$ cat src/rtl/uart_rx_sipo.sv
// uart_rx_sipo: oversampled UART receiver (start, 8 data LSB first, parity, stop) with error flags.
module uart_rx_sipo #(
  parameter int OVERSAMPLE = 16,
  parameter bit PARITY_ODD = 1'b0
) (
  input  logic       clk,
  input  logic       reset,
  input  logic       baud_tick,
  input  logic       serial_in,
  output logic [7:0] data_out,
  output logic       data_valid,
  output logic       parity_err,
  output logic       framing_err,
  output logic       busy
);
  localparam int TW = $clog2(OVERSAMPLE);
  localparam logic [TW-1:0] HALF = TW'(OVERSAMPLE / 2 - 1);
  localparam logic [TW-1:0] LAST = TW'(OVERSAMPLE - 1);
  typedef enum logic [2:0] {IDLE, START, DATA, PARITY, STOP, BRK} state_t;
  state_t state, state_n;
  logic [1:0] sync;
  logic rx_s, at_half, at_last;
  logic [TW-1:0] tick_cnt, tick_n;
  logic [2:0] bit_cnt, bit_n;
  logic [7:0] shift, shift_n, data_n;
  logic par_bit, par_n, valid_n, perr_n, ferr_n;
  assign rx_s = sync[1];
  assign at_half = baud_tick && tick_cnt == HALF;
  assign at_last = baud_tick && tick_cnt == LAST;
  assign busy = state != IDLE;
  always_ff @(posedge clk or posedge reset)
    if (reset) begin
      sync        <= 2'b11;
      state       <= IDLE;
      tick_cnt    <= '0;
      bit_cnt     <= '0;
      shift       <= '0;
      par_bit     <= 1'b0;
      data_out    <= '0;
      data_valid  <= 1'b0;
      parity_err  <= 1'b0;
      framing_err <= 1'b0;
    end else begin
      sync        <= {sync[0], serial_in};
      state       <= state_n;
      tick_cnt    <= tick_n;
      bit_cnt     <= bit_n;
      shift       <= shift_n;
      par_bit     <= par_n;
      data_out    <= data_n;
      data_valid  <= valid_n;
      parity_err  <= perr_n;
      framing_err <= ferr_n;
    end
  always_comb begin
    state_n = state;
    tick_n  = baud_tick ? tick_cnt + 1'b1 : tick_cnt;
    bit_n   = bit_cnt;
    shift_n = shift;
    par_n   = par_bit;
    data_n  = data_out;
    valid_n = 1'b0;
    perr_n  = parity_err;
    ferr_n  = framing_err;
    case (state)
      IDLE: begin
        tick_n = '0;
        if (baud_tick && !rx_s) state_n = START;
      end
      START: if (at_half) begin
        state_n = rx_s ? IDLE : DATA;
        tick_n  = '0;
        bit_n   = '0;
      end
      DATA: if (at_last) begin
        shift_n = {rx_s, shift[7:1]};
        tick_n  = '0;
        bit_n   = bit_cnt + 1'b1;
        state_n = bit_cnt == 3'd7 ? PARITY : DATA;
      end
      PARITY: if (at_last) begin
        par_n   = rx_s;
        tick_n  = '0;
        state_n = STOP;
      end
      STOP: if (at_last) begin
        data_n  = shift;
        valid_n = 1'b1;
        perr_n  = (^shift ^ par_bit) != PARITY_ODD;
        ferr_n  = !rx_s;
        tick_n  = '0;
        state_n = rx_s ? IDLE : BRK;
      end
      BRK: begin
        tick_n = '0;
        if (baud_tick && rx_s) state_n = IDLE;
      end
      default: state_n = IDLE;
    endcase
  end
endmodule
$ cat config.mk
export PLATFORM = asap7
export DESIGN_NAME = uart_rx_sipo
export DESIGN_NICKNAME = d
export VERILOG_FILES = /design/src/rtl/uart_rx_sipo.sv
export SDC_FILE = /design/constraint.sdc
export NUM_CORES = 1
export LEC_CHECK = 0
export BUFFER_PORTS_ARGS = -buffer_cell BUFx2_ASAP7_75t_R
export CAP_MARGIN = 10
export CORE_MARGIN = 1
export CORE_UTILIZATION = 59
export CORNER = TC
export DETAILED_ROUTE_END_ITERATION = 10
export PLACE_DENSITY = 0.84
export SLEW_MARGIN = 25
export SYNTH_ARGS = -nofsm -noshare
export SYNTH_HDL_FRONTEND = slang
export SYNTH_SLANG_ARGS = --single-unit
export TNS_END_PERCENT = 5
$ cat constraint.sdc
# times in ps, capacitances in fF
create_clock -name clk -period 350 [get_ports clk]
set_input_delay 105 -clock clk [delete_from_list [all_inputs] [get_ports clk]]
set_output_delay 105 -clock clk [all_outputs]
set_load 5 [all_outputs]
==> results of run 1 <==
[power breakdown]
part	internal, uW	total (uW)	switching [uW]
Sequential	107	129	21.7
Clock	34.7	71.1	36.4
Combinational	57.1	116	58.4
Total	199	316	117
[sequential cells by signal, indices dropped and copies added (netlist names)]
name and cells:
data_valid 1, framing_err 1, state 3, sync 2, tick_cnt 4, data_out 8, shift 8, par_bit 1
bit_cnt 3, parity_err 1
[layout make-up]
cell class	count	area (um^2)	share of cell area [%]
Tie cell	32	1.40	4.83
Clock buffer	7	0.714	2.46
Sequential cell	32	12.1	41.9
Clock inverter	1	0.0729	0.252
Multi-Input combinational cell	102	10.8	37.3
Tap cell	46	1.34	4.63
Inverter	22	1.02	3.52
Timing Repair Buffer	19	1.50	5.18
[per-layer routing]
layer	global-route usage, %	vias up	wire, um
M7	0	-	0
M1	-	606	-
M2	15.6	856	139
M3	15.0	76	196
M4	2.58	16	32
M6	0	0	0
M5	2.77	0	11
[worst register-to-register path, delay by kind of cell (launching register included)]
family	cells	stage delay, ps
flip-flops	1	91
AND/OR/NAND/NOR	3	109
AO/OA/AOI/OAI	1	24
buffers and inverters	1	43
[how the worst min path moves through the flow]
stage / slack, ps / startpoint / cells after the start / to
after floorplan: 47 / sync[0]$_DFF_PP1_ / 1 / sync[1]$_DFF_PP1_
after global placement: 48 / sync[0]$_DFF_PP1_ / 1 / sync[1]$_DFF_PP1_
after detailed placement: 49 / sync[0]$_DFF_PP1_ / 1 / sync[1]$_DFF_PP1_
after CTS: 43 / sync[0]$_DFF_PP1_ / 1 / sync[1]$_DFF_PP1_
after global routing: 42 / sync[0]$_DFF_PP1_ / 1 / sync[1]$_DFF_PP1_
final: 42 / sync[0]$_DFF_PP1_ / 1 / sync[1]$_DFF_PP1_
[cell usage in the layout, fill, tap and decap left out, types with 3 or more instances in the layout]
cell type and instances:
AOI21x1 17, AND2x2 17, OAI21x1 3, BUFx2 20, OR2x2 3, BUFx3 3, TIEHIx1 32, NOR2x1 3
INVx3 3, OA21x2 10, OR5x1 3, INVx1 20, AND3x1 6, XNOR2x2 8, DFFASRHQNx1 32, OR3x1 6
NAND2x1 10, AO21x1 6
[cells by family (layout without fill, tap and decap cells)]
group           Yosys count  in the layout  synth area share [%]
other cells               1             32                 0.179
xor+xnor                 10             10                  6.56
simple gates             50             50                  18.4
compound gates           42             42                  19.3
buf+inv                  27             49                  5.97
flops                    32             32                  49.6
[metrics by stage]
stage | utilization (%) | hold slack (ps) | instances | worst slack [ps]
CTS | 73.2 | 42.8 | 261 | 16.1
floorplan | - | 46.6 | 193 | 36.8
finish | 73.2 | 41.8 | 261 | 17.6
global route | 73.2 | 41.8 | 261 | 8.58
global placement | 71.3 | 47.6 | 253 | 26.9
detailed placement | 71.3 | 49.5 | 253 | 22.4
==> results.cfg, run 1 <==
[status]
status = finished, final reports clean

[layout]
design_area_um2 = 29.0
fillers = 209
diodes = 0
area_growth_pct = 18.6
drive_gt1_share_pct = 33.0
nets = 218

[floorplanning]
fp.dieArea_um2 = 71.1
die_y_um = 8.44
fp-row-count = 23
initial_utilization_pct = 61.8
die_w_um = 8.44
ios = 16
core_area_um2 = 39.6

[detailed_routing]
ant_nets = 0
wl_per_cell_um = 1.46
vias = 1554
first_pass_iters = 2
dr.first_iter.drc_count = 30
route.detailed.drc = 0
wl_um = 380
viasPerCell = 5.95

[worst_setup_path]
critPathLaunch = state[0]$_DFFE_PP0P_
worstRegToRegCells = 5
cp_num_cells = 3
r2r-start = state[0]$_DFFE_PP0P_
r2r_slack_ps = 65
cpLargestDelayFamily = flip-flops
r2r_end = shift[7]$_DFFE_PP0P_
path_buf_inv = 1
startpoint_type = flop
cp-endpoint = busy
max_stage_delay_ps = 92
critPathSlowestCell = DFFASRHQNx1
worstSetupPathType = flop to primary output
worstPathArrival_ps = 227
worstPathMaxFanout = 9
cp-end-kind = primary output
crit_path_cell_trace = AND2x2 > NAND2x1 > BUFx2
cp.required_ps = 245

[yosys]
synth_seq_cells = 32
avgSynthCellArea_um2 = 0.151
synthFlopType = DFFASRHQNx1
synth_top_area_share_pct = 49.6
yosysMostFrequentCell = DFFASRHQNx1
ys_types = 27
ys_seq_area_share_pct = 49.6
synth_largest_area_cell = DFFASRHQNx1
ys_warn_count = 1
syn_area_um2 = 24.4
synthCells = 162
synthArstFlopShare_pct = 100
synth.area.top_cells = DFFASRHQNx1 (50%), AOI21x1 (8.1%), AND2x2 (6.1%), XNOR2x2 (5.3%), OA21x2 (4.2%)
synthTopCellsByCount = DFFASRHQNx1 (32), INVx1 (20), AND2x2 (17), AOI21x1 (17)

[placed_design]
placed_area_um2 = 28.2
routabilityCongestion = 0.487
dp_hpwl_um = 289
port_buffers = 15

[clock_tree]
clk_latency_ps = 50
cts_tree = done
root_buffer = BUFx2
clkSinkCount = 32
numCtsBuffers = 5
clk_pin_slew_worst_paths_ps = 31
clk_path_buf_depth = 2
post-cts-setup-buffers = 0
cts_resized = 0
ctsHoldBuffers = 0
cts_htree_levels = 2

[sta]
fin_crit_ps = 332
clock_skew_ps = 4.81
timing.final.crit_share_pct = 95.0
max_freq_ghz = 3.01
slew_headroom_pct = 75.9
maxSlewViolCount = 0
tightestPinTransition_ps = 77.0
setup_violations = 0
rsz0062_at_grt = false
hold_viol = 0
fin_tns_setup_ps = 0

[power]
vdd_drop_max_uv = 4720
total_power_uw = 316
cellLeakagePower_uw = 0.0214
powerDensity_nw_per_um2 = 10900

[global_route]
overflow = 0
grt_pass1_vias = 1421
grt_max_degree = 25
grtUsageTotal_pct = 7.32
grt_pass1_wl_um = 639

[job]
cap_violations = 0

[min_path]
hp-class = flop to flop
No activity file was read; power rests on OpenSTA's default activity.
==> inputs of run 2 (changes only) <==
==> constraint.sdc (replaced) <==
# times in ps, capacitances in fF
create_clock -name clk -period 350 [get_ports clk]
set_input_delay 52.5 -clock clk [delete_from_list [all_inputs] [get_ports clk]]
set_output_delay 52.5 -clock clk [all_outputs]
set_load 5 [all_outputs]
==> results.cfg, run 2 (same netlist as run 1, synthesis figures left out) <==
[status]
status = finished, final reports clean

[min_path]
hp-class = input pin to flop

[placed_design]
dpl_worst_slack_ps = 53.0
port_buffers = 15
dp_hpwl_um = 293
routabilityCongestion = 0.486

[clock_tree]
numCtsBuffers = 5
clkSinkCount = 32
clk_path_buf_depth = 2
root_buffer = BUFx2
clk_pin_slew_worst_paths_ps = 28
cts_resized = 0
clk_latency_ps = 51
cts_htree_levels = 2
cts_tree = done

[detailed_routing]
route.detailed.drc = 0
viasPerCell = 6.05
vias = 1584
first_pass_iters = 2
dr.first_iter.drc_count = 63
wl_um = 389
ant_nets = 0
wl_per_cell_um = 1.48

[floorplanning]
die_w_um = 8.44
die_y_um = 8.44
ios = 16
fp.dieArea_um2 = 71.1
core_area_um2 = 39.6
initial_utilization_pct = 61.8
fp-row-count = 23

[layout]
diodes = 0
drive_gt1_share_pct = 33.3
fillers = 196
most-common-layout-cells = DFFASRHQNx1 (32), TIEHIx1 (32), BUFx2 (22)
area_growth_pct = 18.4
post-route-util_pct = 73.1
nets = 220
reg_top3 = data_out: 8 flops, shift: 8 flops, tick_cnt: 4 flops

[worst_setup_path]
r2r_slack_ps = 61
worstPathArrival_ps = 320
startpoint_type = flop
worstPathMaxFanout = 13
cp.required_ps = 381
worstSetupPathType = flop to flop
cp-end-kind = flop

[job]
cap_violations = 0

[global_route]
overflow = 0
grt_max_degree = 19
grt_pass1_vias = 1467
grt_pass1_wl_um = 653
grtUsageTotal_pct = 7.43

[sta]
max_freq_ghz = 3.46
worst_slack_ps = 60.9
timing.final.crit_share_pct = 82.6
fin_tns_setup_ps = 0
tightestPinTransition_ps = 133
hold_viol = 0
setup_violations = 0
clock_skew_ps = 4.59
slew_headroom_pct = 58.5
fin_crit_ps = 289
rsz0062_at_grt = false
maxSlewViolCount = 0

[power]
p_int_uw = 198
powerDensity_nw_per_um2 = 10800
clkPwrFrac_pct = 20.2
power.switching_uw = 116
swShare_pct = 37.0
vdd_drop_max_uv = 4770
cellLeakagePower_uw = 0.0212
combinationalPowerShare_pct = 40.4
pwr-share-seq_pct = 39.5
-- run 2: stage by stage --
stage / power, uW / instances / hold WS, ps / area (um^2)
global placement: 249 / 254 / 47.4 / 28.2
finish: 314 / 262 / 16.1 / 28.9
detailed placement: 252 / 254 / 48.3 / 28.2
floorplan: 234 / 193 / 42.1 / 25.8
CTS: 313 / 262 / 14.8 / 28.9
global route: 323 / 262 / 11.9 / 28.9
-- run 2: layout make-up --
type                    instances  area, um^2  area share (%)
flip-flops and latches         32        12.1            41.9
multi-input cells             102        10.8            37.3
repair buffers                 21        1.60            5.54
tie cells                      32        1.40            4.84
well taps                      46        1.34            4.63
inverters                      22        1.02            3.53
clock buffers                   7       0.642            2.22
-- run 2: power groups by stage --
stage	combinational, uW	clock [uW]	sequential (uW)
floorplan	113	0	121
global placement	123	0	126
detailed placement	125	0	126
CTS	126	63.7	124
global route	131	67.0	125
finish	127	63.3	124
-- run 2: final timing paths --
| check | end | startpoint | cells past startpoint |
|---|---|---|---|
| setup / recovery | data_out[7]$_DFFE_PP0P_ | tick_cnt[0]$_DFF_PP0_ | 4 |
| hold / removal | sync[0]$_DFF_PP1_ | serial_in | 2 |
| setup reg to reg | data_out[7]$_DFFE_PP0P_ | tick_cnt[0]$_DFF_PP0_ | 4 |
| hold reg to reg | sync[1]$_DFF_PP1_ | sync[0]$_DFF_PP1_ | 1 |
| max in group asynchronous | shift[5]$_DFFE_PP0P_ | reset | 3 |
| min in group asynchronous | data_out[4]$_DFFE_PP0P_ | reset | 2 |
-- run 2: worst max-delay path: stages, from the launching register on --
cell and delay (ps):
DFFASRHQNx1 82, OR5x1 55, OR4x1 77, AND2x2 41
AOI21x1 14
-- run 2: timing repair --
item	4_1_cts	5_1_grt
hold buffers	1	0
hold endpoints to repair	1	0
setup buffers	0	0
-- run 2: routing by layer --
layer	global-route usage (%)	wire length [um]
M7	0	0
M6	0	0
M5	2.58	10
M4	2.82	35
M3	15.2	204
M2	15.9	138
==> inputs of run 3 (changes only) <==
--- a/config.mk
+++ b/config.mk
@@ -8,10 +8,10 @@
 export BUFFER_PORTS_ARGS = -buffer_cell BUFx2_ASAP7_75t_R
 export CAP_MARGIN = 10
 export CORE_MARGIN = 1
-export CORE_UTILIZATION = 59
+export CORE_UTILIZATION = 53
 export CORNER = TC
 export DETAILED_ROUTE_END_ITERATION = 10
-export PLACE_DENSITY = 0.84
+export PLACE_DENSITY = 0.8
 export SLEW_MARGIN = 25
 export SYNTH_ARGS = -nofsm -noshare
 export SYNTH_HDL_FRONTEND = slang
==> constraint.sdc (replaced) <==
# times in ps, capacitances in fF
create_clock -name clk -period 250 [get_ports clk]
set_input_delay 37.5 -clock clk [delete_from_list [all_inputs] [get_ports clk]]
set_output_delay 37.5 -clock clk [all_outputs]
set_load 5 [all_outputs]
==> results.cfg, run 3 (same netlist as run 1, synthesis figures left out) <==
[placed_design]
dpl_worst_slack_ps = -2.37
dp_hpwl_um = 331
routabilityCongestion = 0.516
port_buffers = 15

[sta]
hold_slack_ps = 16.7
setup_violations = 3
fin_tns_setup_ps = -7.09
fin_crit_ps = 254
maxSlewViolCount = 0
slew_headroom_pct = 71.8
rsz0062_at_grt = true
tightestPinTransition_ps = 90.1
clock_skew_ps = 4.52
worst_slack_ps = -4.45
max_freq_ghz = 3.93
hold_viol = 0
timing.final.crit_share_pct = 102

[worst_setup_path]
cpLargestDelayFamily = compound AO/OA/AOI/OAI gates
crit_path_cell_trace = OR5x1 > BUFx3 > AO32x1 > AOI21x1 > OA21x2
max_stage_delay_ps = 70
startpoint_type = flop
cp.required_ps = 285
worstPathArrival_ps = 289
path_buf_inv = 1
cp_num_cells = 5
critPathSlowestCell = DFFASRHQNx1
cp-end-kind = flop
worstRegToRegCells = 5
worstSetupPathType = flop to flop
worstPathMaxFanout = 6

[detailed_routing]
m3RoutedLength_um = 251
vias = 1700
viasPerCell = 5.86
ant_nets = 0
wl_per_cell_um = 1.51
wl_um = 437
first_pass_iters = 3
dr.first_iter.drc_count = 5
route.detailed.drc = 0
dr_wl_m4_um = 33
wl_m2_um = 137

[status]
status = complete, but fails checks
violations = setup timing

[clock_tree]
cts_tree = done
clk_pin_slew_worst_paths_ps = 29
clk_path_buf_depth = 2
clk_latency_ps = 52
numCtsBuffers = 5
clkSinkCount = 32
cts_htree_levels = 2
root_buffer = BUFx2

[global_route]
grtUsageTotal_pct = 7.44
overflow = 0
grt_pass1_vias = 1624
grt_pass1_wl_um = 723
use_m2_pct = 13.5
grt_busiest_layer = M3
grt.m3_usage_pct = 16.9
grt_max_degree = 24
grt_use_m4_pct = 2.68

[layout]
fillers = 226
most-common-layout-cells = DFFASRHQNx1 (32), TIEHIx1 (32), BUFx2 (23), BUFx3 (23), INVx1 (19)
area_growth_pct = 30.5
nets = 245
drive_gt1_share_pct = 41.7
diodes = 0
reg_top3 = data_out: 8 flops, shift: 8 flops, tick_cnt: 4 flops

[power]
vdd_drop_max_uv = 3700
cellLeakagePower_uw = 0.0263
powerDensity_nw_per_um2 = 16000

[floorplanning]
fp.dieArea_um2 = 77.3
core_area_um2 = 43.7
fp-row-count = 24
ios = 16
die_y_um = 8.79
initial_utilization_pct = 55.9
die_w_um = 8.79

[min_path]
hp-class = input pin to flop
hold_depth = 3

[job]
cap_violations = 0
==> run 3: changes by cell type in the layout (fill, tap and decap cells not counted), moves of 2 or more <==
cell | previous run | this run
BUFx3 | 5 | 23
NAND2x1 | 10 | 8
AND2x4 | 0 | 3
NAND2x2 | 0 | 2
BUFx6f | 0 | 6
AND2x2 | 17 | 14
==> run 3: what timing repair did <==
item / in CTS / in global routing
endpoints found under the hold margin: 8 / 0
pin swaps: 2 / 4
gates resized for setup: 6 / 4
setup buffers: 5 / 0
hold buffers: 3 / 0
setup endpoints to repair: 3 / 21
==> run 3: worst min-delay path: stages <==
cell and delay (ps):
BUFx2 15, BUFx2 17, BUFx2 17
==> run 3: final cells by class <==
type                            instances  area [um^2]  area share (%)
Sequential cell                        32         12.1            38.0
Timing Repair Buffer                   46         4.13            12.9
Tap cell                               48         1.40            4.39
Multi-Input combinational cell        102         11.1            34.8
Tie cell                               32         1.40            4.39
Clock buffer                            7        0.642            2.01
Clock inverter                          1       0.0729           0.229
Inverter                               22         1.04            3.24
==> run 3: metal layers <==
| metal | part of all wire, % | vias to the layer above |
|---|---|---|
| M1 | - | 660 |
| M2 | 31 | 933 |
| M3 | 57 | 93 |
| M4 | 7.6 | 14 |
| M5 | 3.4 | 0 |
| M6 | 0 | 0 |
| M7 | 0 | - |
==> run 3: per-stage QoR <==
| step | std cells | instance area [um^2] | utilization (%) | total power, uW |
|---|---|---|---|---|
| after floorplan | 193 | 25.8 | - | 327 |
| after global placement | 274 | 30.1 | 68.8 | 373 |
| after detailed placement | 274 | 30.1 | 68.8 | 378 |
| after CTS | 290 | 31.7 | 72.5 | 504 |
| after global routing | 290 | 31.9 | 72.9 | 525 |
| final | 290 | 31.9 | 72.9 | 510 |
==> run 3: report_power, final <==
part | switching, uW | internal, uW
Sequential | 15.3 | 150
Combinational | 119 | 132
Clock | 51.5 | 42.5
Total | 185 | 324
==> run 3: path summary, 6_finish.rpt <==
check	end	slack [ps]	start
worst max-delay path	state[0]$_DFFE_PP0P_	-4	tick_cnt[3]$_DFF_PP0_
worst min-delay path	sync[0]$_DFF_PP1_	17	serial_in
worst max register to register	state[0]$_DFFE_PP0P_	-4	tick_cnt[3]$_DFF_PP0_
worst min register to register	sync[1]$_DFF_PP1_	47	sync[0]$_DFF_PP1_
max in group asynchronous	bit_cnt[0]$_DFFE_PP0P_	144	reset
min in group asynchronous	state[2]$_DFFE_PP0P_	17	reset
